`src/rtl/apb_master_sequencer_pkg.sv`:
```
// apb_ctrl_pkg: shared types for the APB master sequencer.
//   state_e    - sequencer FSM states
//   req_attr_t - width-independent attributes of a captured request
//   idx_width  - index width helper that never collapses to zero bits
package apb_ctrl_pkg;

  localparam int STRB_W = 4;
  localparam int PROT_W = 3;

  typedef enum logic [1:0] {
    IDLE   = 2'd0,
    SETUP  = 2'd1,
    ACCESS = 2'd2,
    DECERR = 2'd3
  } state_e;

  typedef struct packed {
    logic              write;
    logic [STRB_W-1:0] strb;
    logic [PROT_W-1:0] prot;
  } req_attr_t;

  // Bits needed to index n items, at least one so single-entry configs still elaborate.
  function automatic int idx_width(input int n);
    return (n > 1) ? $clog2(n) : 1;
  endfunction

endpackage

```
`src/rtl/apb_master_sequencer_if.sv`:
```
// apb_if: APB bus bundle between the sequencer (master) and the slaves.
//   master: drives paddr/pwdata/pwrite/penable/pstrb/pprot/psel, samples prdata/pready/pslverr
//   slave : the mirror image
interface apb_if
  import apb_ctrl_pkg::*;
#(
  parameter int ADDR_WIDTH = 32,
  parameter int DATA_WIDTH = 32,
  parameter int SLAVE_NUM  = 8
) ();

  logic [ADDR_WIDTH-1:0] paddr;
  logic [DATA_WIDTH-1:0] pwdata;
  logic                  pwrite;
  logic                  penable;
  logic [STRB_W-1:0]     pstrb;
  logic [PROT_W-1:0]     pprot;
  logic [SLAVE_NUM-1:0]  psel;
  logic [DATA_WIDTH-1:0] prdata;
  logic                  pready;
  logic                  pslverr;

  modport master (
    output paddr, pwdata, pwrite, penable, pstrb, pprot, psel,
    input  prdata, pready, pslverr
  );

  modport slave (
    input  paddr, pwdata, pwrite, penable, pstrb, pprot, psel,
    output prdata, pready, pslverr
  );

endinterface

```
`src/rtl/apb_master_sequencer_rr_arbiter.sv`:
```
// apb_rr_arbiter: round-robin grant among REQ_NUM requesters.
//   clk, rst_n : clock, async active-low reset
//   req        : request vector
//   en         : grants are only issued while en is high
//   gnt        : one-hot grant (combinational)
//   gnt_idx    : index of the granted requester
// The search starts at the pointer and wraps; the pointer moves past the
// winner whenever a grant is issued, so a requester that keeps its request
// up cannot be granted twice while another one is waiting.
module apb_rr_arbiter
  import apb_ctrl_pkg::*;
#(
  parameter  int REQ_NUM = 2,
  localparam int IDX_W   = idx_width(REQ_NUM)
) (
  input  logic               clk,
  input  logic               rst_n,
  input  logic [REQ_NUM-1:0] req,
  input  logic               en,
  output logic [REQ_NUM-1:0] gnt,
  output logic [IDX_W-1:0]   gnt_idx
);

  logic [IDX_W-1:0] ptr_q;
  logic [IDX_W-1:0] ptr_d;
  logic             found_s;
  int               slot_s;

  // Grant search: first request at or after the pointer, wrapping around.
  always_comb begin
    gnt     = '0;
    gnt_idx = '0;
    found_s = 1'b0;
    slot_s  = 0;
    if (en) begin
      for (int i = 0; i < REQ_NUM; i++) begin
        slot_s = int'(ptr_q) + i;
        if (slot_s >= REQ_NUM) begin
          slot_s = slot_s - REQ_NUM;
        end else begin
          slot_s = slot_s;
        end
        if (!found_s && req[slot_s]) begin
          found_s      = 1'b1;
          gnt[slot_s]  = 1'b1;
          gnt_idx      = IDX_W'(slot_s);
        end else begin
          found_s = found_s;
        end
      end
    end else begin
      found_s = 1'b0;
    end
  end

  // Pointer advance: one past the winner, modulo REQ_NUM.
  always_comb begin
    ptr_d = ptr_q;
    if (found_s) begin
      if (gnt_idx == IDX_W'(REQ_NUM - 1)) begin
        ptr_d = '0;
      end else begin
        ptr_d = gnt_idx + IDX_W'(1);
      end
    end else begin
      ptr_d = ptr_q;
    end
  end

  // Pointer register.
  always_ff @(posedge clk or negedge rst_n) begin
    if (!rst_n) begin
      ptr_q <= '0;
    end else begin
      ptr_q <= ptr_d;
    end
  end

endmodule

```
`src/rtl/apb_master_sequencer.sv`:
```
// apb_master_sequencer: multi-requester APB master.
//   pclk, preset_n : clock, async active-low reset
//   req_*          : packed per-requester request ports; req_ready is the
//                    combinational accept, only ever high in IDLE
//   rsp_*          : one-cycle response pulse to the requester that owned
//                    the transfer (rdata is 0 on writes and errors)
//   apb            : APB master modport (paddr .. pslverr)
// Flow: IDLE (grant + capture) -> SETUP -> ACCESS (until pready or timeout)
// -> IDLE with rsp_valid. Addresses whose slave index field decodes past
// SLAVE_NUM go IDLE -> DECERR -> IDLE and never touch the bus.
module apb_master_sequencer
  import apb_ctrl_pkg::*;
#(
  parameter  int ADDR_WIDTH = 32,
  parameter  int DATA_WIDTH = 32,
  parameter  int SLAVE_NUM  = 8,
  parameter  int REQ_NUM    = 2,
  parameter  int SEL_LSB    = 12,
  parameter  int TIMEOUT    = 16,
  localparam int ID_W       = idx_width(REQ_NUM)
) (
  input  logic                          pclk,
  input  logic                          preset_n,
  input  logic [REQ_NUM-1:0]            req_valid,
  output logic [REQ_NUM-1:0]            req_ready,
  input  logic [REQ_NUM*ADDR_WIDTH-1:0] req_addr,
  input  logic [REQ_NUM*DATA_WIDTH-1:0] req_wdata,
  input  logic [REQ_NUM-1:0]            req_write,
  input  logic [REQ_NUM*STRB_W-1:0]     req_strb,
  input  logic [REQ_NUM*PROT_W-1:0]     req_prot,
  output logic                          rsp_valid,
  output logic [ID_W-1:0]               rsp_id,
  output logic [DATA_WIDTH-1:0]         rsp_rdata,
  output logic                          rsp_err,
  apb_if.master                         apb
);

  localparam int SEL_W = idx_width(SLAVE_NUM);
  localparam int CNT_W = idx_width(TIMEOUT + 1);

  state_e state_q;
  state_e state_d;

  // Captured request; these registers drive the bus fields directly so the
  // address/data phase values stay put through ACCESS and linger in IDLE.
  logic [ADDR_WIDTH-1:0] addr_q,  addr_d;
  logic [DATA_WIDTH-1:0] wdata_q, wdata_d;
  req_attr_t             attr_q,  attr_d;
  logic [ID_W-1:0]       id_q,    id_d;
  logic [SLAVE_NUM-1:0]  psel_q,  psel_d;
  logic                  penable_q, penable_d;
  logic [CNT_W-1:0]      wait_cnt_q, wait_cnt_d;

  logic                  rsp_valid_q, rsp_valid_d;
  logic [ID_W-1:0]       rsp_id_q,    rsp_id_d;
  logic [DATA_WIDTH-1:0] rsp_rdata_q, rsp_rdata_d;
  logic                  rsp_err_q,   rsp_err_d;

  logic [REQ_NUM-1:0]    gnt_s;
  logic [ID_W-1:0]       gnt_idx_s;
  logic                  hs_s;
  logic [ADDR_WIDTH-1:0] sel_addr_s;
  logic [DATA_WIDTH-1:0] sel_wdata_s;
  req_attr_t             sel_attr_s;
  logic [SEL_W-1:0]      sel_idx_s;
  logic                  decerr_s;
  logic                  timeout_s;

  apb_rr_arbiter #(.REQ_NUM(REQ_NUM)) u_arb (
    .clk     (pclk),
    .rst_n   (preset_n),
    .req     (req_valid),
    .en      (state_q == IDLE),
    .gnt     (gnt_s),
    .gnt_idx (gnt_idx_s)
  );

  assign req_ready = gnt_s;
  assign hs_s      = |gnt_s;

  // Select the granted requester's fields and decode its slave index.
  always_comb begin
    sel_addr_s       = req_addr[int'(gnt_idx_s)*ADDR_WIDTH +: ADDR_WIDTH];
    sel_wdata_s      = req_wdata[int'(gnt_idx_s)*DATA_WIDTH +: DATA_WIDTH];
    sel_attr_s.write = req_write[gnt_idx_s];
    sel_attr_s.prot  = req_prot[int'(gnt_idx_s)*PROT_W +: PROT_W];
    // Reads never present strobes on the bus.
    if (req_write[gnt_idx_s]) begin
      sel_attr_s.strb = req_strb[int'(gnt_idx_s)*STRB_W +: STRB_W];
    end else begin
      sel_attr_s.strb = {STRB_W{1'b0}};
    end
    sel_idx_s = sel_addr_s[SEL_LSB +: SEL_W];
    decerr_s  = (int'(sel_idx_s) >= SLAVE_NUM);
  end

  // The abort fires on the last permitted wait cycle, so TIMEOUT ACCESS cycles in total.
  assign timeout_s = (TIMEOUT != 0) && (wait_cnt_q == CNT_W'(TIMEOUT - 1)) && !apb.pready;

  // FSM state register.
  always_ff @(posedge pclk or negedge preset_n) begin
    if (!preset_n) begin
      state_q <= IDLE;
    end else begin
      state_q <= state_d;
    end
  end

  // FSM next-state logic.
  always_comb begin
    state_d = state_q;
    case (state_q)
      IDLE: begin
        if (hs_s) begin
          state_d = decerr_s ? DECERR : SETUP;
        end else begin
          state_d = IDLE;
        end
      end
      SETUP:  state_d = ACCESS;
      ACCESS: begin
        if (apb.pready || timeout_s) begin
          state_d = IDLE;
        end else begin
          state_d = ACCESS;
        end
      end
      DECERR:  state_d = IDLE;
      default: state_d = IDLE;
    endcase
  end

  // FSM output logic: bus phase controls, capture, wait counter and response.
  always_comb begin
    addr_d      = addr_q;
    wdata_d     = wdata_q;
    attr_d      = attr_q;
    id_d        = id_q;
    psel_d      = psel_q;
    penable_d   = penable_q;
    wait_cnt_d  = wait_cnt_q;
    rsp_valid_d = 1'b0;
    rsp_id_d    = {ID_W{1'b0}};
    rsp_rdata_d = {DATA_WIDTH{1'b0}};
    rsp_err_d   = 1'b0;
    case (state_q)
      IDLE: begin
        psel_d     = {SLAVE_NUM{1'b0}};
        penable_d  = 1'b0;
        wait_cnt_d = {CNT_W{1'b0}};
        if (hs_s) begin
          addr_d  = sel_addr_s;
          wdata_d = sel_wdata_s;
          attr_d  = sel_attr_s;
          id_d    = gnt_idx_s;
          if (!decerr_s) begin
            psel_d = {{(SLAVE_NUM-1){1'b0}}, 1'b1} << sel_idx_s;
          end else begin
            psel_d = {SLAVE_NUM{1'b0}};
          end
        end else begin
          addr_d = addr_q;
        end
      end
      SETUP: begin
        penable_d = 1'b1;
      end
      ACCESS: begin
        if (apb.pready) begin
          psel_d      = {SLAVE_NUM{1'b0}};
          penable_d   = 1'b0;
          wait_cnt_d  = {CNT_W{1'b0}};
          rsp_valid_d = 1'b1;
          rsp_id_d    = id_q;
          rsp_err_d   = apb.pslverr;
          rsp_rdata_d = (attr_q.write || apb.pslverr) ? {DATA_WIDTH{1'b0}} : apb.prdata;
        end else if (timeout_s) begin
          psel_d      = {SLAVE_NUM{1'b0}};
          penable_d   = 1'b0;
          wait_cnt_d  = {CNT_W{1'b0}};
          rsp_valid_d = 1'b1;
          rsp_id_d    = id_q;
          rsp_err_d   = 1'b1;
        end else begin
          wait_cnt_d = wait_cnt_q + CNT_W'(1);
        end
      end
      DECERR: begin
        rsp_valid_d = 1'b1;
        rsp_id_d    = id_q;
        rsp_err_d   = 1'b1;
      end
      default: begin
        psel_d    = {SLAVE_NUM{1'b0}};
        penable_d = 1'b0;
      end
    endcase
  end

  // Datapath and output registers.
  always_ff @(posedge pclk or negedge preset_n) begin
    if (!preset_n) begin
      addr_q      <= '0;
      wdata_q     <= '0;
      attr_q      <= '0;
      id_q        <= '0;
      psel_q      <= '0;
      penable_q   <= 1'b0;
      wait_cnt_q  <= '0;
      rsp_valid_q <= 1'b0;
      rsp_id_q    <= '0;
      rsp_rdata_q <= '0;
      rsp_err_q   <= 1'b0;
    end else begin
      addr_q      <= addr_d;
      wdata_q     <= wdata_d;
      attr_q      <= attr_d;
      id_q        <= id_d;
      psel_q      <= psel_d;
      penable_q   <= penable_d;
      wait_cnt_q  <= wait_cnt_d;
      rsp_valid_q <= rsp_valid_d;
      rsp_id_q    <= rsp_id_d;
      rsp_rdata_q <= rsp_rdata_d;
      rsp_err_q   <= rsp_err_d;
    end
  end

  assign apb.paddr   = addr_q;
  assign apb.pwdata  = wdata_q;
  assign apb.pwrite  = attr_q.write;
  assign apb.pstrb   = attr_q.strb;
  assign apb.pprot   = attr_q.prot;
  assign apb.psel    = psel_q;
  assign apb.penable = penable_q;

  assign rsp_valid = rsp_valid_q;
  assign rsp_id    = rsp_id_q;
  assign rsp_rdata = rsp_rdata_q;
  assign rsp_err   = rsp_err_q;

endmodule

```
`src/flat_wrapper.sv`:
```
// flat-port wrapper written by rule: the top's interface ports become plain ports
module apb_master_sequencer_flat import apb_ctrl_pkg::*;
#(
  parameter  int ADDR_WIDTH = 32,
  parameter  int DATA_WIDTH = 32,
  parameter  int SLAVE_NUM  = 8,
  parameter  int REQ_NUM    = 2,
  parameter  int SEL_LSB    = 12,
  parameter  int TIMEOUT    = 16,
  localparam int ID_W       = idx_width(REQ_NUM)
)
  (pclk, preset_n, req_valid, req_ready, req_addr, req_wdata, req_write, req_strb, req_prot, rsp_valid, rsp_id, rsp_rdata, rsp_err, apb_paddr, apb_pwdata, apb_pwrite, apb_penable, apb_pstrb, apb_pprot, apb_psel, apb_prdata, apb_pready, apb_pslverr);
  apb_if #(.ADDR_WIDTH(ADDR_WIDTH), .DATA_WIDTH(DATA_WIDTH), .SLAVE_NUM(SLAVE_NUM)) apb_i ();
  input  logic pclk;
  input  logic preset_n;
  input  logic [REQ_NUM-1:0] req_valid;
  output logic [REQ_NUM-1:0] req_ready;
  input  logic [REQ_NUM*ADDR_WIDTH-1:0] req_addr;
  input  logic [REQ_NUM*DATA_WIDTH-1:0] req_wdata;
  input  logic [REQ_NUM-1:0] req_write;
  input  logic [REQ_NUM*STRB_W-1:0] req_strb;
  input  logic [REQ_NUM*PROT_W-1:0] req_prot;
  output logic rsp_valid;
  output logic [ID_W-1:0] rsp_id;
  output logic [DATA_WIDTH-1:0] rsp_rdata;
  output logic rsp_err;
  output wire logic [$bits(apb_i.paddr)-1:0] apb_paddr;
  output wire logic [$bits(apb_i.pwdata)-1:0] apb_pwdata;
  output wire logic [$bits(apb_i.pwrite)-1:0] apb_pwrite;
  output wire logic [$bits(apb_i.penable)-1:0] apb_penable;
  output wire logic [$bits(apb_i.pstrb)-1:0] apb_pstrb;
  output wire logic [$bits(apb_i.pprot)-1:0] apb_pprot;
  output wire logic [$bits(apb_i.psel)-1:0] apb_psel;
  input wire logic [$bits(apb_i.prdata)-1:0] apb_prdata;
  input wire logic [$bits(apb_i.pready)-1:0] apb_pready;
  input wire logic [$bits(apb_i.pslverr)-1:0] apb_pslverr;
  assign apb_paddr = apb_i.paddr;
  assign apb_pwdata = apb_i.pwdata;
  assign apb_pwrite = apb_i.pwrite;
  assign apb_penable = apb_i.penable;
  assign apb_pstrb = apb_i.pstrb;
  assign apb_pprot = apb_i.pprot;
  assign apb_psel = apb_i.psel;
  assign apb_i.prdata = apb_prdata;
  assign apb_i.pready = apb_pready;
  assign apb_i.pslverr = apb_pslverr;
  apb_master_sequencer #(.ADDR_WIDTH(ADDR_WIDTH), .DATA_WIDTH(DATA_WIDTH), .SLAVE_NUM(SLAVE_NUM), .REQ_NUM(REQ_NUM), .SEL_LSB(SEL_LSB), .TIMEOUT(TIMEOUT)) u_core (.pclk(pclk), .preset_n(preset_n), .req_valid(req_valid), .req_ready(req_ready), .req_addr(req_addr), .req_wdata(req_wdata), .req_write(req_write), .req_strb(req_strb), .req_prot(req_prot), .rsp_valid(rsp_valid), .rsp_id(rsp_id), .rsp_rdata(rsp_rdata), .rsp_err(rsp_err), .apb(apb_i));
endmodule
```
`config.mk`:
```
export PLATFORM = ihp-sg13g2
export DESIGN_NAME = apb_master_sequencer_flat
export DESIGN_NICKNAME = d
export VERILOG_FILES = /design/src/rtl/apb_master_sequencer_pkg.sv /design/src/rtl/apb_master_sequencer_if.sv /design/src/rtl/apb_master_sequencer_rr_arbiter.sv /design/src/rtl/apb_master_sequencer.sv /design/src/flat_wrapper.sv
export SDC_FILE = /design/constraint.sdc
export NUM_CORES = 1
export LEC_CHECK = 0
export BUFFER_PORTS_ARGS = -buffer_cell sg13g2_buf_2
export CAP_MARGIN = 20
export CORE_MARGIN = 25
export CORE_UTILIZATION = 45
export CTS_CLUSTER_DIAMETER = 50
export CTS_CLUSTER_SIZE = 5
export DETAILED_ROUTE_END_ITERATION = 10
export GPL_ROUTABILITY_DRIVEN = 1
export PLACE_DENSITY = 0.78
export REMOVE_ABC_BUFFERS = 1
export SYNTH_ARGS = -nofsm -noshare
export SYNTH_HDL_FRONTEND = slang
export SYNTH_HIERARCHICAL = 1
export SYNTH_SLANG_ARGS = --single-unit
export TNS_END_PERCENT = 30
```
`constraint.sdc`:
```
create_clock -name pclk -period 2.55 [get_ports pclk]
set_clock_uncertainty 0.15 [all_clocks]
set_input_delay 0.1275 -clock pclk [delete_from_list [all_inputs] [get_ports pclk]]
set_output_delay 0.1275 -clock pclk [all_outputs]
set_load 0.01 [all_outputs]
```
`ihp-sg13g2_excerpts/config.mk`:
```
# Some lines of ihp-sg13g2/config.mk
# The design's config.mk overrides what is set with ?=.
export DONT_USE_CELLS += \
sg13g2_lgcp_1 \
sg13g2_sighold \
sg13g2_slgcp_1 \
sg13g2_dfrbp_2
export IO_PLACER_V ?= Metal2
export IO_PLACER_H ?= Metal3
export CORE_MARGIN ?= 17.5
export PLACE_DENSITY ?= 0.65
export MIN_ROUTING_LAYER    ?= Metal2
export MAX_ROUTING_LAYER    ?= Metal5
```
`ihp-sg13g2_excerpts/tech.lef`:
```
# Some lines of ihp-sg13g2/lef/sg13g2_tech.lef
LAYER Metal1
  TYPE ROUTING ;
  DIRECTION HORIZONTAL ;
  PITCH 0.42 ;
  WIDTH 0.16 ;
END Metal1
LAYER Metal2
  TYPE ROUTING ;
  DIRECTION VERTICAL ;
  PITCH 0.48 ;
  WIDTH 0.20 ;
END Metal2
LAYER Metal3
  TYPE ROUTING ;
  DIRECTION HORIZONTAL ;
  PITCH 0.42 ;
  WIDTH 0.20 ;
END Metal3
LAYER Metal4
  TYPE ROUTING ;
  DIRECTION VERTICAL ;
  PITCH 0.48 ;
  WIDTH 0.20 ;
END Metal4
LAYER Metal5
  TYPE ROUTING ;
  DIRECTION HORIZONTAL ;
  PITCH 0.42 ;
  WIDTH 0.20 ;
END Metal5
# Some lines of ihp-sg13g2/lef/sg13g2_stdcell.lef
SITE CoreSite
  CLASS CORE ;
  SIZE 0.48 BY 3.78 ;
END CoreSite
```
`ihp-sg13g2_excerpts/setRC.tcl`:
```
# Some lines of ihp-sg13g2/setRC.tcl
# Resistance in kohm and capacitance in pF, per um of wire. Final timing uses extracted values instead.
set_layer_rc -layer Metal2 -resistance 2.53519E-03 -capacitance 1.69121E-04
set_layer_rc -layer Metal3 -resistance 1.54329E-03 -capacitance 1.82832E-04
set_layer_rc -layer Metal4 -resistance 6.31424E-04 -capacitance 1.66454E-04
set_layer_rc -layer Metal5 -resistance 6.84051E-04 -capacitance 8.57431E-05
set_wire_rc -signal -resistance 2.07259E-03 -capacitance 1.73072E-04
set_wire_rc -clock -resistance 2.48603E-03 -capacitance 1.44812E-04
```
`ihp-sg13g2_excerpts/cells.lib`:
```
/* Parts of the Liberty data used for synthesis and timing (excerpt, values as in the source). It
   holds, for a selection of cell families, the type with the most total area after synthesis of run
   1. Some cells of the worst setup path after layout of run 1 are included. Some of that path's
   arcs have their delay table, with only the index points near the path's slews and loads. The
   other tables are samples, cut to their first index points. Other cells, attributes and tables are
   omitted. */
/* ihp-sg13g2/lib/sg13g2_stdcell_typ_1p20V_25C.lib */
library (sg13g2_stdcell_typ_1p20V_25C) {
  delay_model : table_lookup;
  capacitive_load_unit (1,pf);
  leakage_power_unit : "1pW";
  time_unit : "1ns";
  voltage_unit : "1V";
  input_threshold_pct_fall : 50;
  input_threshold_pct_rise : 50;
  nom_temperature : 25;
  nom_voltage : 1.2;
  output_threshold_pct_fall : 50;
  output_threshold_pct_rise : 50;
  slew_lower_threshold_pct_fall : 20;
  slew_lower_threshold_pct_rise : 20;
  slew_upper_threshold_pct_fall : 80;
  slew_upper_threshold_pct_rise : 80;
  operating_conditions (sg13g2_stdcell_typ_1p20V_25C) {
    process : 1;
    temperature : 25;
    voltage : 1.2;
  }
  power_lut_template (POWER_7x7ds1) {
    variable_1 : input_transition_time;
    variable_2 : total_output_net_capacitance;
  }
  lu_table_template (TIMING_DELAY_7x7ds1) {
    variable_1 : input_net_transition;
    variable_2 : total_output_net_capacitance;
  }
  power_lut_template (passive_POWER_7x1ds1) {
    variable_1 : input_transition_time;
  }
  cell (sg13g2_a21oi_1) {
    area : 9.072;
    cell_leakage_power : 114.477;
    pin (Y) {
      direction : "output";
      function : "!((A1*A2)+B1)";
      max_capacitance : 0.3;
      timing () {
        related_pin : "A2";
        timing_sense : negative_unate;
        timing_type : combinational;
        cell_fall (TIMING_DELAY_7x7ds1) {
          index_1 ("0.0186, 0.0966");
          index_2 ("0.001, 0.0234");
          values ( \
            "0.0437264, 0.138243", \
            "0.0725252, 0.175583" \
          );
        }
      }
      internal_power () {
        related_pin : "B1";
        rise_power (POWER_7x7ds1) {
          index_1 ("0.0186, 0.0966, 0.174");
          index_2 ("0.001, 0.0234, 0.039");
          values ( \
            "0.00220478, 0.00264468, 0.0026041", \
            "0.00214634, 0.00240001, 0.00244723", \
            "0.00229774, 0.00232475, 0.00238325" \
          );
        }
      }
    }
    pin (A1) {
      direction : "input";
      capacitance : 0.00301392;
    }
    pin (A2) {
      direction : "input";
      capacitance : 0.00304949;
    }
    pin (B1) {
      direction : "input";
      capacitance : 0.00287829;
    }
  }
  cell (sg13g2_buf_1) {
    area : 7.2576;
    pin (X) {
      direction : "output";
      function : "A";
      max_capacitance : 0.3;
      timing () {
        related_pin : "A";
        timing_sense : positive_unate;
        timing_type : combinational;
        cell_rise (TIMING_DELAY_7x7ds1) {
          index_1 ("0.0966, 0.174, 0.3294");
          index_2 ("0.039, 0.0648, 0.108");
          values ( \
            "0.192875, 0.26469, 0.385024", \
            "0.214343, 0.286279, 0.406452", \
            "0.246186, 0.317797, 0.437829" \
          );
        }
      }
    }
    pin (A) {
      direction : "input";
      capacitance : 0.00226339;
    }
  }
  cell (sg13g2_dfrbpq_1) {
    area : 48.9888;
    cell_leakage_power : 510.516;
    pin (Q) {
      direction : "output";
      function : "IQ";
      max_capacitance : 0.3;
      timing () {
        related_pin : "CLK";
        timing_sense : non_unate;
        timing_type : rising_edge;
        cell_fall (TIMING_DELAY_7x7ds1) {
          index_1 ("0.0186, 0.0966");
          index_2 ("0.001, 0.0234, 0.039");
          values ( \
            "0.154285, 0.209118, 0.243731", \
            "0.191894, 0.246853, 0.281603" \
          );
        }
      }
    }
    pin (CLK) {
      direction : "input";
      capacitance : 0.00276968;
      internal_power () {
        rise_power (passive_POWER_7x1ds1) {
          index_1 ("0.0186, 0.0966");
          values ( \
            "0.0110468, 0.0106605" \
          );
        }
      }
    }
    pin (D) {
      direction : "input";
      capacitance : 0.00141962;
    }
    pin (RESET_B) {
      direction : "input";
      capacitance : 0.00508666;
    }
    ff (IQ,IQN) {
      clear : "RESET_B'";
      clocked_on : "CLK";
      next_state : "D";
    }
  }
  cell (sg13g2_nand2_1) {
    area : 7.2576;
    pin (Y) {
      direction : "output";
      function : "!(A*B)";
      max_capacitance : 0.3;
      timing () {
        related_pin : "A";
        timing_sense : negative_unate;
        timing_type : combinational;
        cell_fall (TIMING_DELAY_7x7ds1) {
          index_1 ("0.0186, 0.0966, 0.174");
          index_2 ("0.001, 0.0234");
          values ( \
            "0.0301493, 0.124142", \
            "0.0529312, 0.165599", \
            "0.0657727, 0.201198" \
          );
        }
      }
    }
    pin (A) {
      direction : "input";
      capacitance : 0.00288593;
    }
    pin (B) {
      direction : "input";
      capacitance : 0.00297812;
    }
  }
  cell (sg13g2_nor2b_1) {
    area : 9.072;
    cell_leakage_power : 130.258;
    pin (Y) {
      direction : "output";
      function : "!(A+!B_N)";
      max_capacitance : 0.3;
      timing () {
        related_pin : "A";
        timing_sense : negative_unate;
        timing_type : combinational;
        cell_fall (TIMING_DELAY_7x7ds1) {
          index_1 ("0.0186, 0.0966");
          index_2 ("0.001, 0.0234");
          values ( \
            "0.0218649, 0.0737125", \
            "0.0430792, 0.119788" \
          );
        }
      }
    }
    pin (A) {
      direction : "input";
      capacitance : 0.00292348;
    }
    pin (B_N) {
      direction : "input";
      capacitance : 0.00226593;
    }
  }
}
```
* Word level (Yosys, flattened, before mapping)
Index checks and enable logic that the tools add are counted.
Widths: inputs -> output; s select.
** Word-level totals
- Flip-flop bits (word level) :: 125
- Latch bits :: 0
- Memory bits (writable) :: 0
- Bits in read-only memories :: 0
- Bits of input ports :: 182
- Output and inout port bits :: 118
- Logic and storage cells :: 107
- Memories :: 0
** Operators by class
- Add/sub/neg operators :: 5
- $mul :: 1
- Div/mod/pow operators :: 0
- Order comparisons :: 7
- Equal/unequal tests :: 5
- Shift-type cells :: 5
- Muxes and demuxes :: 53
- Bitwise operators :: 1
- Reduce and logical (&&, ||, !) cells :: 15
** Operators by type and width (number)
- $mux 32 :: 7
- $shiftx 64x7->32 :: 2
- $ge 32x1->1 const B :: 2
- $lt 32x3->1 const B :: 2
- $shiftx 6x32->3 :: 1
- $mux 1 :: 26
- $mux 8 :: 3
- $pmux 8 s2 :: 1
- $mux 2 :: 5
- $mux 5 :: 2
- $pmux 5 s2 :: 1
- $pmux 2 s4 :: 1
- $shiftx 8x4->4 :: 1
- $shl 1x3->8 const A :: 1
- $pmux 1 s2 :: 3
- $reduce_and 2->1 :: 3
- $add 5x1->5 const B :: 1
- $eq 5x4->1 const B :: 1
- $eq 2x2->1 const B :: 2
- $logic_and 1x1->1 :: 4
- $mux 4 :: 1
- $mul 1x2->3 const B :: 1
- $ne 3x2->1 const B :: 1
- $pmux 1 s3 :: 1
- other kinds (16) :: 19

* Logic depth before layout (Yosys ltp)
Gate-level depths: netlist of run 1.
- Word-level depth :: 16
- Gate-level depth with buffers :: 12
- Gate-level depth less buffers :: 7

* By module
Netlist of run 1, hierarchy kept.
** Modules (own cells, without submodules)
- apb_master_sequencer :: times used 1, cells each 549, area an instance 10131.5 um2, seq. area each 6074.6 um2
- apb_rr_arbiter :: times used 1, cells each 9, area an instance 119.8 um2, seq. area each 49.0 um2

* Worst setup path after synthesis of run 1
Ideal clock, no wire load.
- Path kind :: reg-to-reg
- From :: register u_core.state_q[1]
- To :: register u_core.id_q
- Setup time :: 122 ps
- Data arrival time :: 1244 ps
- Required time :: 2278 ps
- Setup slack :: 1033 ps
- Cell stages (with the launch flop) :: 11
- Path buffers :: 4
- Clock period less this slack :: 1517 ps
- Cells stage by stage :: dfrbpq_1 > buf_16 > nor2_2 > nand2_1 > a21oi_1 > buf_1 > or2_1 > and2_1 > buf_2 > buf_2 > mux2_1
** On the way
- Elaborated cells between the ends (all ways) :: 5
- Those cells by class :: 2 x mux; 3 x reduce/logical
** RTL lines
- from (decl) :: RTL line apb_master_sequencer.sv:41 : state_e state_q;
- from (signal assigned) :: RTL line apb_master_sequencer.sv:105 : state_q <= state_d;
- $logic_not 2->1 :: RTL line apb_master_sequencer.sv:73 : .en (state_q == IDLE),
- $mux 1 :: RTL line apb_master_sequencer_rr_arbiter.sv:35 : if (en) begin
- named net u_core.gnt_idx_s :: RTL line apb_master_sequencer.sv:60 : logic [ID_W-1:0] gnt_idx_s;
- to (signal assigned) :: RTL line apb_master_sequencer.sv:218 : id_q <= id_d;
- to (decl) :: RTL line apb_master_sequencer.sv:49 : logic [ID_W-1:0] id_q, id_d;
The timed path passes the listed nets, and every way through them passes these cells.
A chain may end at the register's enable or synchronous reset.

* Final worst setup path of run 1
- From :: register u_core.state_q[0]
- To :: register u_core.wdata_q[24], in the netlist u_core/apb.pwdata[24]
** On the way
- Word-level cells in the longest chain between the ends :: 4
- Elaborated cells between the ends (all ways) :: 6
- Those cells by class :: 1 x shift; 2 x mux; 3 x reduce/logical
** RTL lines
- $logic_not 2->1 * :: RTL line apb_master_sequencer.sv:73, apb_master_sequencer.sv:146
- branches (longest 3 deep; another with $shiftx 64x7->32)
- to (signal assigned) :: RTL line apb_master_sequencer.sv:216 : wdata_q <= wdata_d;
- to (decl) :: RTL line apb_master_sequencer.sv:47 : logic [DATA_WIDTH-1:0] wdata_q, wdata_d;
Mark *: on every way between the ends.

* Use of the excerpt's cells after synthesis of run 1
** Cells by type
- dfrbpq_1 :: number 125, total area 6123.6 um2
- a21oi_1 :: number 141, total area 1279.2 um2
- nor2b_1 :: number 77, total area 698.5 um2
- buf_1 :: number 8, total area 58.1 um2
- nand2_1 :: number 2, total area 14.5 um2
- other types (26) :: number 205, total area 2077.3 um2
- total :: number 558, total area 10251.2 um2

* Worst setup path after layout of run 1, arc by arc
With extracted wires. A load is pins plus wire; the timer also models wire resistance, so a delay can differ from the table's value at that load.
** Launch
- Path kind :: reg-to-reg
- Launch clock arrival :: 0.3670 ns
** Arc by arc
- dfrbpq_1 :: timing arc CLK -> Q, edge in and out rise -> fall, wire delay to the input 0.0000 ns, input transition 0.0289 ns, fanout 6, load 0.0249 pF, cell delay 0.2173 ns, arrival at the output 0.5843 ns
- nor2_2 :: timing arc B -> Y, edge in and out fall -> rise, wire delay to the input 0.0002 ns, input transition 0.0822 ns, fanout 4, load 0.0169 pF, cell delay 0.1038 ns, arrival at the output 0.6883 ns
- nand2_1 :: timing arc A -> Y, edge in and out rise -> fall, wire delay to the input 0.0001 ns, input transition 0.0925 ns, fanout 1, load 0.0074 pF, cell delay 0.0836 ns, arrival at the output 0.7720 ns
- a21oi_2 :: timing arc B1 -> Y, edge in and out fall -> rise, wire delay to the input 0.0001 ns, input transition 0.0636 ns, fanout 8, load 0.0380 pF, cell delay 0.1697 ns, arrival at the output 0.9418 ns
- buf_2 :: timing arc A -> X, edge in and out rise -> rise, wire delay to the input 0.0003 ns, input transition 0.1797 ns, fanout 8, load 0.0481 pF, cell delay 0.1929 ns, arrival at the output 1.1351 ns
- buf_1 :: timing arc A -> X, edge in and out rise -> rise, wire delay to the input 0.0016 ns, input transition 0.1058 ns, fanout 7, load 0.0413 pF, cell delay 0.2013 ns, arrival at the output 1.3380 ns
- buf_2 :: timing arc A -> X, edge in and out rise -> rise, wire delay to the input 0.0010 ns, input transition 0.1733 ns, fanout 6, load 0.0344 pF, cell delay 0.1701 ns, arrival at the output 1.5092 ns
- buf_2 :: timing arc A -> X, edge in and out rise -> rise, wire delay to the input 0.0003 ns, input transition 0.0821 ns, fanout 8, load 0.0344 pF, cell delay 0.1380 ns, arrival at the output 1.6475 ns
- buf_2 :: timing arc A -> X, edge in and out rise -> rise, wire delay to the input 0.0003 ns, input transition 0.0798 ns, fanout 8, load 0.0392 pF, cell delay 0.1441 ns, arrival at the output 1.7918 ns
- nor2b_1 :: timing arc A -> Y, edge in and out rise -> fall, wire delay to the input 0.0010 ns, input transition 0.0895 ns, fanout 1, load 0.0086 pF, cell delay 0.0664 ns, arrival at the output 1.8592 ns
- a21oi_1 :: timing arc B1 -> Y, edge in and out fall -> rise, wire delay to the input 0.0002 ns, input transition 0.0456 ns, fanout 1, load 0.0086 pF, cell delay 0.1002 ns, arrival at the output 1.9596 ns
- dlygate4sd3_1 :: timing arc A -> X, edge in and out rise -> rise, wire delay to the input 0.0001 ns, input transition 0.0976 ns, fanout 1, load 0.0054 pF, cell delay 0.4012 ns, arrival at the output 2.3609 ns
- a21oi_1 :: timing arc A2 -> Y, edge in and out rise -> fall, wire delay to the input 0.0001 ns, input transition 0.0427 ns, fanout 1, load 0.0027 pF, cell delay 0.0601 ns, arrival at the output 2.4210 ns
** End of the path
- Data arrival time :: 2.4211 ns
- Required time :: 2.6276 ns
- Setup slack :: 0.2066 ns

==> flow_summary_export.csv, run 1 <==
group,metric,value,unit
run_status,status,"complete, but fails checks",
run_status,violations,"max-fanout violations",
synthesis,yosys.area_share.simple,0.1804,
critical_path,r2r_end,"u_core/apb.pwdata[24]",
critical_path,cp.arrival,2.42,ns
placed_design,hpwl,23.26,mm
min_path,min_delay_path_depth,5,
drt,drtAntennaViolNets,0,
synthesis,ys_seq_area_frac,0.5974,
floorplanning,die_area,40370,sq um
floorplanning,core_area,22150,sq um
sta,final_hold_viol_count,0,
cts,ctsRootBufferMaster,"buf_8",
sta,fmax,0.4267,GHz
critical_path,end_kind,"register",
sta,drv_fanout,1,
critical_path,crit_type,"register to register",
sta,relSlewSlack,0.8549,
synthesis,syn_area,10250,sq um
drt,drtIter0Drc,644,
critical_path,startpoint_type,"register",
critical_path,r2r_cells,12,
floorplanning,taps,0,
sta,fin_crit_sh,0.9190,
sta,final_max_slew_viol_count,0,
drt,dr.pass1.iters,5,
power_and_ir_drop,power.leakage,492.2,nW
synthesis,synth-compound-area-share,0.1382,
cts,insertion_delay,0.37,ns
sta,setup_viol,0,
power_and_ir_drop,p_per_area,512.2,nW/um^2
critical_path,worstPathMaxFanout,8,
global_route,grt.total_usage,0.1237,
power_and_ir_drop,ir_worst_vdd,8.950,mV
synthesis,synthCells,558,
flow_run,cap_violations,0,
cts,postCtsSetupBuffers,0,
critical_path,required,2.63,ns
min_path,worstHoldPathType,"primary input to register",
synthesis,synth_cell_types,31,
drt,vias_per_cell,5.921,
cells_and_area,final_cell_area,17730,sq um
placed_design,place.gp.congestion,0.5834,
critical_path,r2r_setup_slack,0.21,ns
synthesis,muxShareOfSynthArea,0.02478,
synthesis,avgSynthCellArea,18.37,sq um
cts,h-tree-depth,5,
placed_design,pre_cts_ws,0.5421,ns
min_path,min_from,"req_addr[12]",
global_route,antenna_found_initial,0,
global_route,grt_pass1_wl,54.27,mm
synthesis,synth_xor_area_frac,0.002832,
cts,clk_pin_slew,0.03,ns
cts,numCtsBuffers,49,
sta,rsz0062_at_grt,"no",
sta,setup_slack,0.2065,ns
floorplanning,die-width,200.9,um
sta,fin_crit,2.343,ns
floorplanning,floorplan.initialDensity,0.4628,
synthesis,synth_comb_area_leader,"simple AND/OR/NAND/NOR gates",
floorplanning,fp-row-count,39,
cts,clockBufferDepth,3,
placed_design,place_area,12980,sq um
placed_design,port_buffers,299,
drt,vias,6762,
cells_and_area,drive_gt1_frac,0.3179,
global_route,grt_start_max_net_pins,17,
synthesis,yosysWarningCount,5,
cells_and_area,syn_to_final_growth,72.96,%
cells_and_area,diodes,0,
sta,tightest_slew,0.3639,ns
cells_and_area,final_nets,1323,
min_path,hold_end,"u_core/apb.psel[1]",
cts,cts.sinks,125,
drt,wire_per_inst,33.34,um
floorplanning,fp.dieH,200.9,um
floorplanning,io_pins,300,
global_route,grt_overflow_total,0,
cts,cts_tree,"done",
drt,post-route-drc-count,0,
drt,wl,38.07,mm
synthesis,ys_ff_latch,125,
critical_path,rr_startpoint,"u_core/state_q[0]",
global_route,grt_pass1_vias,6555,
[per-layer routing]
metal	routed length, um	global-route usage	vias to the layer above
Metal3	14460	0.1636	398
Metal4	2651	0.008980	2
Metal5	7	0	-
Metal2	20960	0.3438	3236
Metal1	-	-	3126
[state kept, by name (all words and copies together), names as in the netlist]
name	flops
u_core/apb.paddr	32
u_core/apb.penable	1
u_core/apb.pprot	3
u_core/apb.psel	8
u_core/apb.pstrb	4
u_core/apb.pwdata	32
u_core/apb.pwrite	1
u_core/id_q	1
u_core/rsp_err	1
u_core/rsp_id	1
u_core/rsp_rdata	32
u_core/rsp_valid	1
u_core/state_q	2
u_core/u_arb/ptr_q	1
u_core/wait_cnt_q	5
[cell usage after synthesis]
cell type  instances  share of area
dfrbpq_1         125           0.60
nand3b_1           1         0.0012
nand4_1            1         0.0011
and2_1            38          0.034
a22oi_1            4         0.0042
nor4_2             1         0.0021
nand2b_1           6         0.0053
xnor2_1            1         0.0014
buf_2             14          0.012
buf_8              8          0.018
nand2_2            2         0.0021
nand3_1            2         0.0018
nor4_1             1         0.0011
inv_1              8         0.0042
o21ai_1            9         0.0080
nor3_1             1        0.00088
nand2_1            2         0.0014
buf_16             1         0.0044
mux2_1            14          0.025
nor2b_1           77          0.068
or2_1              1        0.00088
a21oi_1          141           0.12
nor2_2             1         0.0011
nand2b_2           1         0.0014
buf_1              8         0.0057
and3_1             2         0.0025
xor2_1             1         0.0014
buf_4              8          0.011
a21o_1             1         0.0012
nor2_1            77          0.055
nor2b_2            1         0.0012
[final cells by class]
cell class / instances / area (sq um)
clock inverter: 3 / 16.33
timing repair buffer: 571 / 6488
multi-input combinational: 386 / 3554
clock buffer: 49 / 1504
inverter: 8 / 43.55
fill: 736 / 4418
sequential: 125 / 6124
[cell usage in the layout (no fill, tap or decap), types with 11 or more instances in the layout]
cell type,n
and2_1,38
dfrbpq_1,125
a21oi_1,140
inv_1,11
dlygate4sd3_1,197
mux2_1,14
buf_16,16
nor2_1,77
buf_8,33
buf_2,307
buf_1,67
nor2b_1,77
[cells by family (layout without fill, tap and decap cells)]
kind of cell	after synthesis	in the layout
xor+xnor	2	2
buf+inv	47	631
mux	14	14
flops	125	125
compound gates	155	155
simple gates	215	215
[timing repair]
action                     in CTS  in global routing
hold endpoints to repair      119                  7
setup endpoints to repair       0                 18
gates resized for setup         0                  5
hold buffers                  191                  6
[worst max-delay path by stage]
stage                                 end              start
finish              u_core/apb.pwdata[24]  u_core/state_q[0]
global route        u_core/apb.pwdata[24]  u_core/state_q[0]
CTS                 u_core/apb.pwdata[24]  u_core/state_q[0]
detailed placement  u_core/apb.pwdata[24]  u_core/state_q[0]
global placement    u_core/apb.pwdata[24]  u_core/state_q[0]
floorplan             u_core/apb.pstrb[0]  u_core/state_q[0]
[critical path: stages (launching register included)]
cell,delay (ns)
dfrbpq_1,0.22
nor2_2,0.10
nand2_1,0.08
a21oi_2,0.17
buf_2,0.19
buf_1,0.20
buf_2,0.17
buf_2,0.14
buf_2,0.14
nor2b_1,0.07
a21oi_1,0.10
dlygate4sd3_1,0.40
a21oi_1,0.06
[report_power, final]
| group | internal (W) | switching [W] |
|---|---|---|
| logic | 0.00133 | 0.00132 |
| registers | 0.00356 | 0.000239 |
| clock network | 0.00186 | 0.000777 |
| total | 0.00674 | 0.00234 |
[stage by stage]
step	utilization	hold slack (ns)	power, W	setup TNS (ns)	instances
2_1_floorplan	-	0.06404	0.004890	-220.12	519
3_3_place_gp	0.5861	0.1156	0.005721	0	893
3_5_place_dp	0.5861	0.1209	0.005779	0	893
4_1_cts	0.7955	-0.07495	0.008886	0	1136
5_1_grt	0.8005	0.02188	0.009465	0	1142
6_report	0.8005	0.03911	0.009081	0	1142
No activity file was read; power rests on OpenSTA's default activity.
==> run 2, diff against run 1 <==
==> constraint.sdc (replaced) <==
create_clock -name pclk -period 2.5 [get_ports pclk]
set_clock_uncertainty 0.15 [all_clocks]
set_input_delay 0.125 -clock pclk [delete_from_list [all_inputs] [get_ports pclk]]
set_output_delay 0.125 -clock pclk [all_outputs]
set_load 0.01 [all_outputs]
==> run 2 against run 1 <==
Compared with the run above: the flow still finishes with violations (max-fanout violations); worst hold slack got worse by 0.025 ns; worst setup slack improved by 0.0057 ns; design area barely moved; first-iteration DRC count fell by 9.5%; non-clock buffer count fell by 2; critical endpoint is now u_core/apb.paddr[21].
==> flow_summary_export.csv, run 2 (synthesis gave the netlist of run 1 again) <==
group,metric,value,unit
run_status,status,"complete, but fails checks",
run_status,violations,"max-fanout violations",
power_and_ir_drop,design_power_total,0.009245,W
critical_path,end_kind,"register",
sta,rsz0062_at_grt,"no",
cts,numCtsBuffers,49,
cts,cts_tree,"done",
critical_path,crit_type,"register to register",
critical_path,r2r_end,"u_core/apb.paddr[21]",
critical_path,r2r_cells,12,
sta,final_max_slew_viol_count,0,
placed_design,hpwl,23.10,mm
cells_and_area,mostFrequentLayoutCells,"buf_2 (306), dlygate4sd3_1 (197), a21oi_1 (140)",
sta,relSlewSlack,0.8404,
drt,vias_per_cell,5.715,
cells_and_area,layout_commonest_cell,"buf_2",
min_path,min_from,"req_addr[44]",
flow_run,cap_violations,0,
drt,dr.pass1.iters,4,
floorplanning,die-width,200.9,um
sta,fin_crit,2.288,ns
critical_path,cp.arrival,2.38,ns
sta,fmax,0.4371,GHz
power_and_ir_drop,ir_worst_vdd,6.770,mV
global_route,grt.total_usage,0.1206,
placed_design,dp_cells,891,
placed_design,place.gp.congestion,0.5831,
floorplanning,taps,0,
sta,tightest_slew,0.4001,ns
drt,drtIter0Drc,583,
cts,ctsRootBufferMaster,"buf_8",
global_route,antenna_found_initial,1,
drt,wire_per_inst,32.39,um
cts,clk_pin_slew,0.02,ns
cells_and_area,layoutNonFillerInstCount,1141,
sta,fin_hold_ws,0.01411,ns
global_route,grt_pass1_vias,6454,
power_and_ir_drop,p_seq_frac,0.420,
floorplanning,fp.dieH,200.9,um
power_and_ir_drop,p_per_area,521.5,nW/um^2
critical_path,required,2.59,ns
min_path,min_delay_path_depth,5,
power_and_ir_drop,switching_share,0.2561,
min_path,hold_end,"u_core/apb.psel[5]",
global_route,grt_start_max_net_pins,17,
power_and_ir_drop,power.leakage,487.4,nW
critical_path,startpoint_type,"register",
critical_path,r2r_setup_slack,0.21,ns
cells_and_area,syn_to_final_growth,72.92,%
placed_design,port_buffers,299,
cts,postCtsSetupBuffers,0,
drt,vias,6521,
drt,drtAntennaViolNets,0,
sta,fin_crit_sh,0.9151,
sta,drv_fanout,1,
floorplanning,io_pins,300,
floorplanning,core_area,22150,sq um
cells_and_area,drive_gt1_frac,0.3184,
drt,post-route-drc-count,0,
power_and_ir_drop,p_switching,0.002367,W
power_and_ir_drop,pwr-share-clk,0.288,
global_route,grt_pass1_wl,52.79,mm
cells_and_area,final_nets,1321,
floorplanning,fp-row-count,39,
cts,cts.sinks,125,
cts,insertion_delay,0.37,ns
min_path,worstHoldPathType,"primary input to register",
critical_path,rr_startpoint,"u_core/state_q[0]",
placed_design,pre_cts_ws,0.5503,ns
floorplanning,floorplan.initialDensity,0.4628,
sta,setup_slack,0.2122,ns
cts,h-tree-depth,5,
drt,wl,36.95,mm
sta,final_hold_viol_count,0,
power_and_ir_drop,comb_power_share,0.292,
power_and_ir_drop,p_int,0.006877,W
sta,setup_viol,0,
cts,clockBufferDepth,3,
floorplanning,die_area,40370,sq um
critical_path,worstPathMaxFanout,8,
global_route,grt_overflow_total,0,
run 2: cell count changes in the layout (fill, tap and decap cells not counted):
cell	before	now
buf_4	0	1
buf_2	307	306
antennanp	0	1
buf_1	67	65
run 2: critical path, stage by stage (launching register included):
cell and delay, ns:
dfrbpq_1 0.21, nor2_2 0.10, nand2_1 0.08, a21oi_2 0.12, buf_1 0.19, buf_1 0.19, buf_1 0.17, buf_1 0.17
buf_1 0.19, nor2b_1 0.07, a21oi_1 0.08, dlygate4sd3_1 0.38, a21oi_1 0.06
run 2: area by class of cell:
| cell class | count | area, sq um |
|---|---|---|
| antenna | 1 | 5.443 |
| clock buffer | 49 | 1504 |
| clock inverter | 3 | 16.33 |
| fill | 775 | 4422 |
| inverter | 8 | 43.55 |
| multi-input combinational | 386 | 3554 |
| sequential | 125 | 6124 |
| timing repair buffer | 569 | 6479 |
run 2: power by group through the flow:
stage          Combinational (W)  Sequential (W)  Clock (W)
6_report                 0.00270         0.00388    0.00266
5_1_grt                  0.00294         0.00393    0.00279
4_1_cts                  0.00253         0.00385    0.00266
3_5_place_dp             0.00203         0.00386          0
3_3_place_gp             0.00199         0.00385          0
2_1_floorplan            0.00103         0.00396          0
run 2: what timing repair did:
item	4_1_cts	5_1_grt
gates resized for setup	0	3
endpoints found under the setup margin	0	17
hold buffers	190	7
endpoints found under the hold margin	121	9
run 2: layer usage:
metal,global-route usage,up-vias,wire (um)
Metal1,-,3131,-
Metal2,0.3327,3103,20590
Metal3,0.1591,283,14260
Metal4,0.01164,4,2104
Metal5,0,-,7
run 2: through the flow:
stage | setup TNS [ns] | utilization | instance area [sq um]
2_1_floorplan | -224.27 | - | 9716
3_3_place_gp | 0 | 0.5858 | 12970
3_5_place_dp | 0 | 0.5858 | 12970
4_1_cts | 0 | 0.7945 | 17600
5_1_grt | 0 | 0.8004 | 17730
6_report | 0 | 0.8004 | 17730
run 2: how the worst max path moves through the flow:
stage	from	to	slack, ns	depth (start not counted)
floorplan	u_core/state_q[0]	u_core/apb.pstrb[0]	-2.96	7
global placement	u_core/state_q[0]	u_core/apb.paddr[19]	0.65	11
detailed placement	u_core/state_q[0]	u_core/apb.pwdata[2]	0.55	11
CTS	u_core/state_q[0]	u_core/apb.pwdata[1]	0.17	12
global route	u_core/state_q[0]	u_core/apb.pwdata[6]	0.02	12
finish	u_core/state_q[0]	u_core/apb.paddr[21]	0.21	12
==> run 3, diff against run 2 <==
--- a/config.mk
+++ b/config.mk
@@ -8,12 +8,12 @@
 export BUFFER_PORTS_ARGS = -buffer_cell sg13g2_buf_2
 export CAP_MARGIN = 20
 export CORE_MARGIN = 25
-export CORE_UTILIZATION = 45
+export CORE_UTILIZATION = 48
 export CTS_CLUSTER_DIAMETER = 50
 export CTS_CLUSTER_SIZE = 5
 export DETAILED_ROUTE_END_ITERATION = 10
 export GPL_ROUTABILITY_DRIVEN = 1
-export PLACE_DENSITY = 0.78
+export PLACE_DENSITY = 0.82
 export REMOVE_ABC_BUFFERS = 1
 export SYNTH_ARGS = -nofsm -noshare
 export SYNTH_HDL_FRONTEND = slang
==> run 3 against run 2 <==
Compared with the run above: the flow still finishes with violations (max-fanout violations); total power increased by 0.42%; wire length up 4.5%; clock-buffer cell count did not move; first-iteration DRC count grew 33%; clock power about the same.
==> flow_summary_export.csv, run 3 (synthesis gave the netlist of run 1 again) <==
group,metric,value,unit
cts,postCtsSetupBuffers,0,
drt,post-route-drc-count,0,
drt,drtIter0Drc,777,
drt,wire_per_inst,34.09,um
power_and_ir_drop,p_switching,0.002433,W
cells_and_area,final_util,0.8418,
global_route,grt_overflow_total,0,
floorplanning,core_area,20890,sq um
critical_path,end_kind,"register",
power_and_ir_drop,p_int,0.006850,W
drt,vias_per_cell,5.992,
cells_and_area,final_nets,1314,
power_and_ir_drop,switching_share,0.2621,
sta,fin_crit,2.257,ns
placed_design,place.gp.congestion,0.6055,
sta,setup_slack,0.2427,ns
sta,final_max_slew_viol_count,0,
critical_path,crit_type,"register to register",
cts,cts_tree,"done",
sta,tightest_slew,0.2888,ns
critical_path,startpoint,"u_core/state_q[0]",
sta,fmax,0.4430,GHz
flow_run,cap_violations,0,
drt,wl_metal3,15.13,mm
min_path,min_delay_path_depth,5,
placed_design,hpwl,22.70,mm
critical_path,worstPathMaxFanout,8,
sta,fin_crit_sh,0.9029,
min_path,hold_end,"u_core/apb.psel[1]",
critical_path,r2r_cells,13,
cts,cts.sinks,125,
cells_and_area,drive_gt1_frac,0.3213,
power_and_ir_drop,ir_worst_vdd,7.721,mV
floorplanning,taps,0,
drt,drtAntennaViolNets,0,
cts,h-tree-depth,5,
global_route,grt_pass1_vias,6701,
sta,drv_fanout,1,
drt,vias,6789,
placed_design,port_buffers,299,
critical_path,startpoint_type,"register",
critical_path,required,2.58,ns
floorplanning,fp.dieH,196.1,um
placed_design,pre_cts_ws,0.5440,ns
sta,relSlewSlack,0.8848,
sta,setup_viol,0,
cts,ctsRootBufferMaster,"buf_8",
min_path,min_from,"req_addr[12]",
floorplanning,fp-row-count,38,
cells_and_area,layout_commonest_cell,"buf_2",
floorplanning,die-width,196.1,um
drt,dr.pass1.iters,5,
critical_path,r2r_setup_slack,0.24,ns
run_status,violations,"max-fanout violations",
min_path,worstHoldPathType,"primary input to register",
floorplanning,floorplan.initialDensity,0.4907,
floorplanning,die_area,38470,sq um
cells_and_area,syn_to_final_growth,71.54,%
global_route,grt_start_max_net_pins,17,
drt,highest_layer,"Metal5",
sta,rsz0062_at_grt,"no",
critical_path,cp.arrival,2.34,ns
power_and_ir_drop,pwr-share-clk,0.289,
power_and_ir_drop,p_per_area,527.9,nW/um^2
drt,wl,38.62,mm
cells_and_area,diodes,0,
drt,wl_metal4,2.841,mm
global_route,grt_pass1_wl,55.74,mm
cts,clockBufferDepth,3,
drt,wl_metal2,20.64,mm
power_and_ir_drop,comb_power_share,0.292,
global_route,antenna_found_initial,0,
global_route,grt.total_usage,0.1316,
floorplanning,io_pins,300,
run_status,status,"complete, but fails checks",
power_and_ir_drop,power.leakage,418.2,nW
cts,numCtsBuffers,49,
critical_path,rr_startpoint,"u_core/state_q[0]",
critical_path,r2r_end,"u_core/apb.pwdata[0]",
cts,insertion_delay,0.36,ns
sta,final_hold_viol_count,0,
power_and_ir_drop,p_seq_frac,0.419,
cts,clk_pin_slew,0.03,ns
cells_and_area,mostFrequentLayoutCells,"buf_2 (308), dlygate4sd3_1 (188), a21oi_1 (140)",
run 3: changes by cell type in the layout (fill, tap and decap cells not counted), sizes merged:
cell         delta
antennanp       -1
dlygate4sd3     -9
buf             +2
run 3: how the worst max path moves through the flow:
stage / to / slack [ns] / cells after the start
floorplan: u_core/apb.pstrb[0] / -2.96 / 7
global placement: u_core/apb.pwdata[0] / 0.67 / 12
detailed placement: u_core/apb.paddr[27] / 0.54 / 12
CTS: u_core/apb.paddr[20] / 0.15 / 12
global route: u_core/apb.paddr[20] / 0.005 / 13
finish: u_core/apb.pwdata[0] / 0.24 / 13
run 3: repair_timing:
action | 4_1_cts | 5_1_grt
resized for setup | 0 | 7
endpoints found under the setup margin | 0 | 18
endpoints found under the hold margin | 125 | 0
hold buffers | 188 | 0
run 3: power by group through the flow:
stage | registers, W | logic (W) | clock network, W
final | 0.00389 | 0.00271 | 0.00268
after detailed placement | 0.00386 | 0.00200 | 0
after floorplan | 0.00396 | 0.00103 | 0
after CTS | 0.00385 | 0.00250 | 0.00266
after global placement | 0.00385 | 0.00196 | 0
after global routing | 0.00393 | 0.00293 | 0.00281
run 3: area by class of cell:
type | instances | area (sq um)
Timing Repair Buffer | 562 | 6343
Sequential cell | 125 | 6124
Multi-Input combinational cell | 386 | 3554
Fill cell | 648 | 3306
Clock buffer | 49 | 1504
Inverter | 8 | 43.55
Clock inverter | 3 | 16.33
run 3: worst max-delay path, cell delays in order (launching register included):
cell	delay, ns
dfrbpq_1	0.22
nor2_2	0.11
nand2_1	0.10
a21oi_2	0.12
buf_2	0.14
buf_2	0.13
buf_1	0.15
buf_1	0.15
buf_2	0.15
buf_2	0.14
nor2b_1	0.05
a21oi_1	0.08
dlygate4sd3_1	0.38
a21oi_1	0.06
run 3: stage by stage:
stage | instances | hold slack [ns] | setup TNS (ns) | cell area (sq um) | total power [W]
finish | 1133 | 0.04101 | 0 | 17590 | 0.009283
global route | 1133 | 0.02202 | 0 | 17590 | 0.009666
CTS | 1133 | 0.009753 | 0 | 17570 | 0.009011
detailed placement | 893 | 0.1097 | 0 | 12980 | 0.005862
global placement | 893 | 0.1113 | 0 | 12980 | 0.005808
floorplan | 519 | 0.06154 | -224.27 | 9716 | 0.004988
run 3: layer usage:
metal,GRT usage,up-vias
Metal1,-,3119
Metal2,0.3566,3307
Metal3,0.1776,359
Metal4,0.01416,4
Metal5,0,-
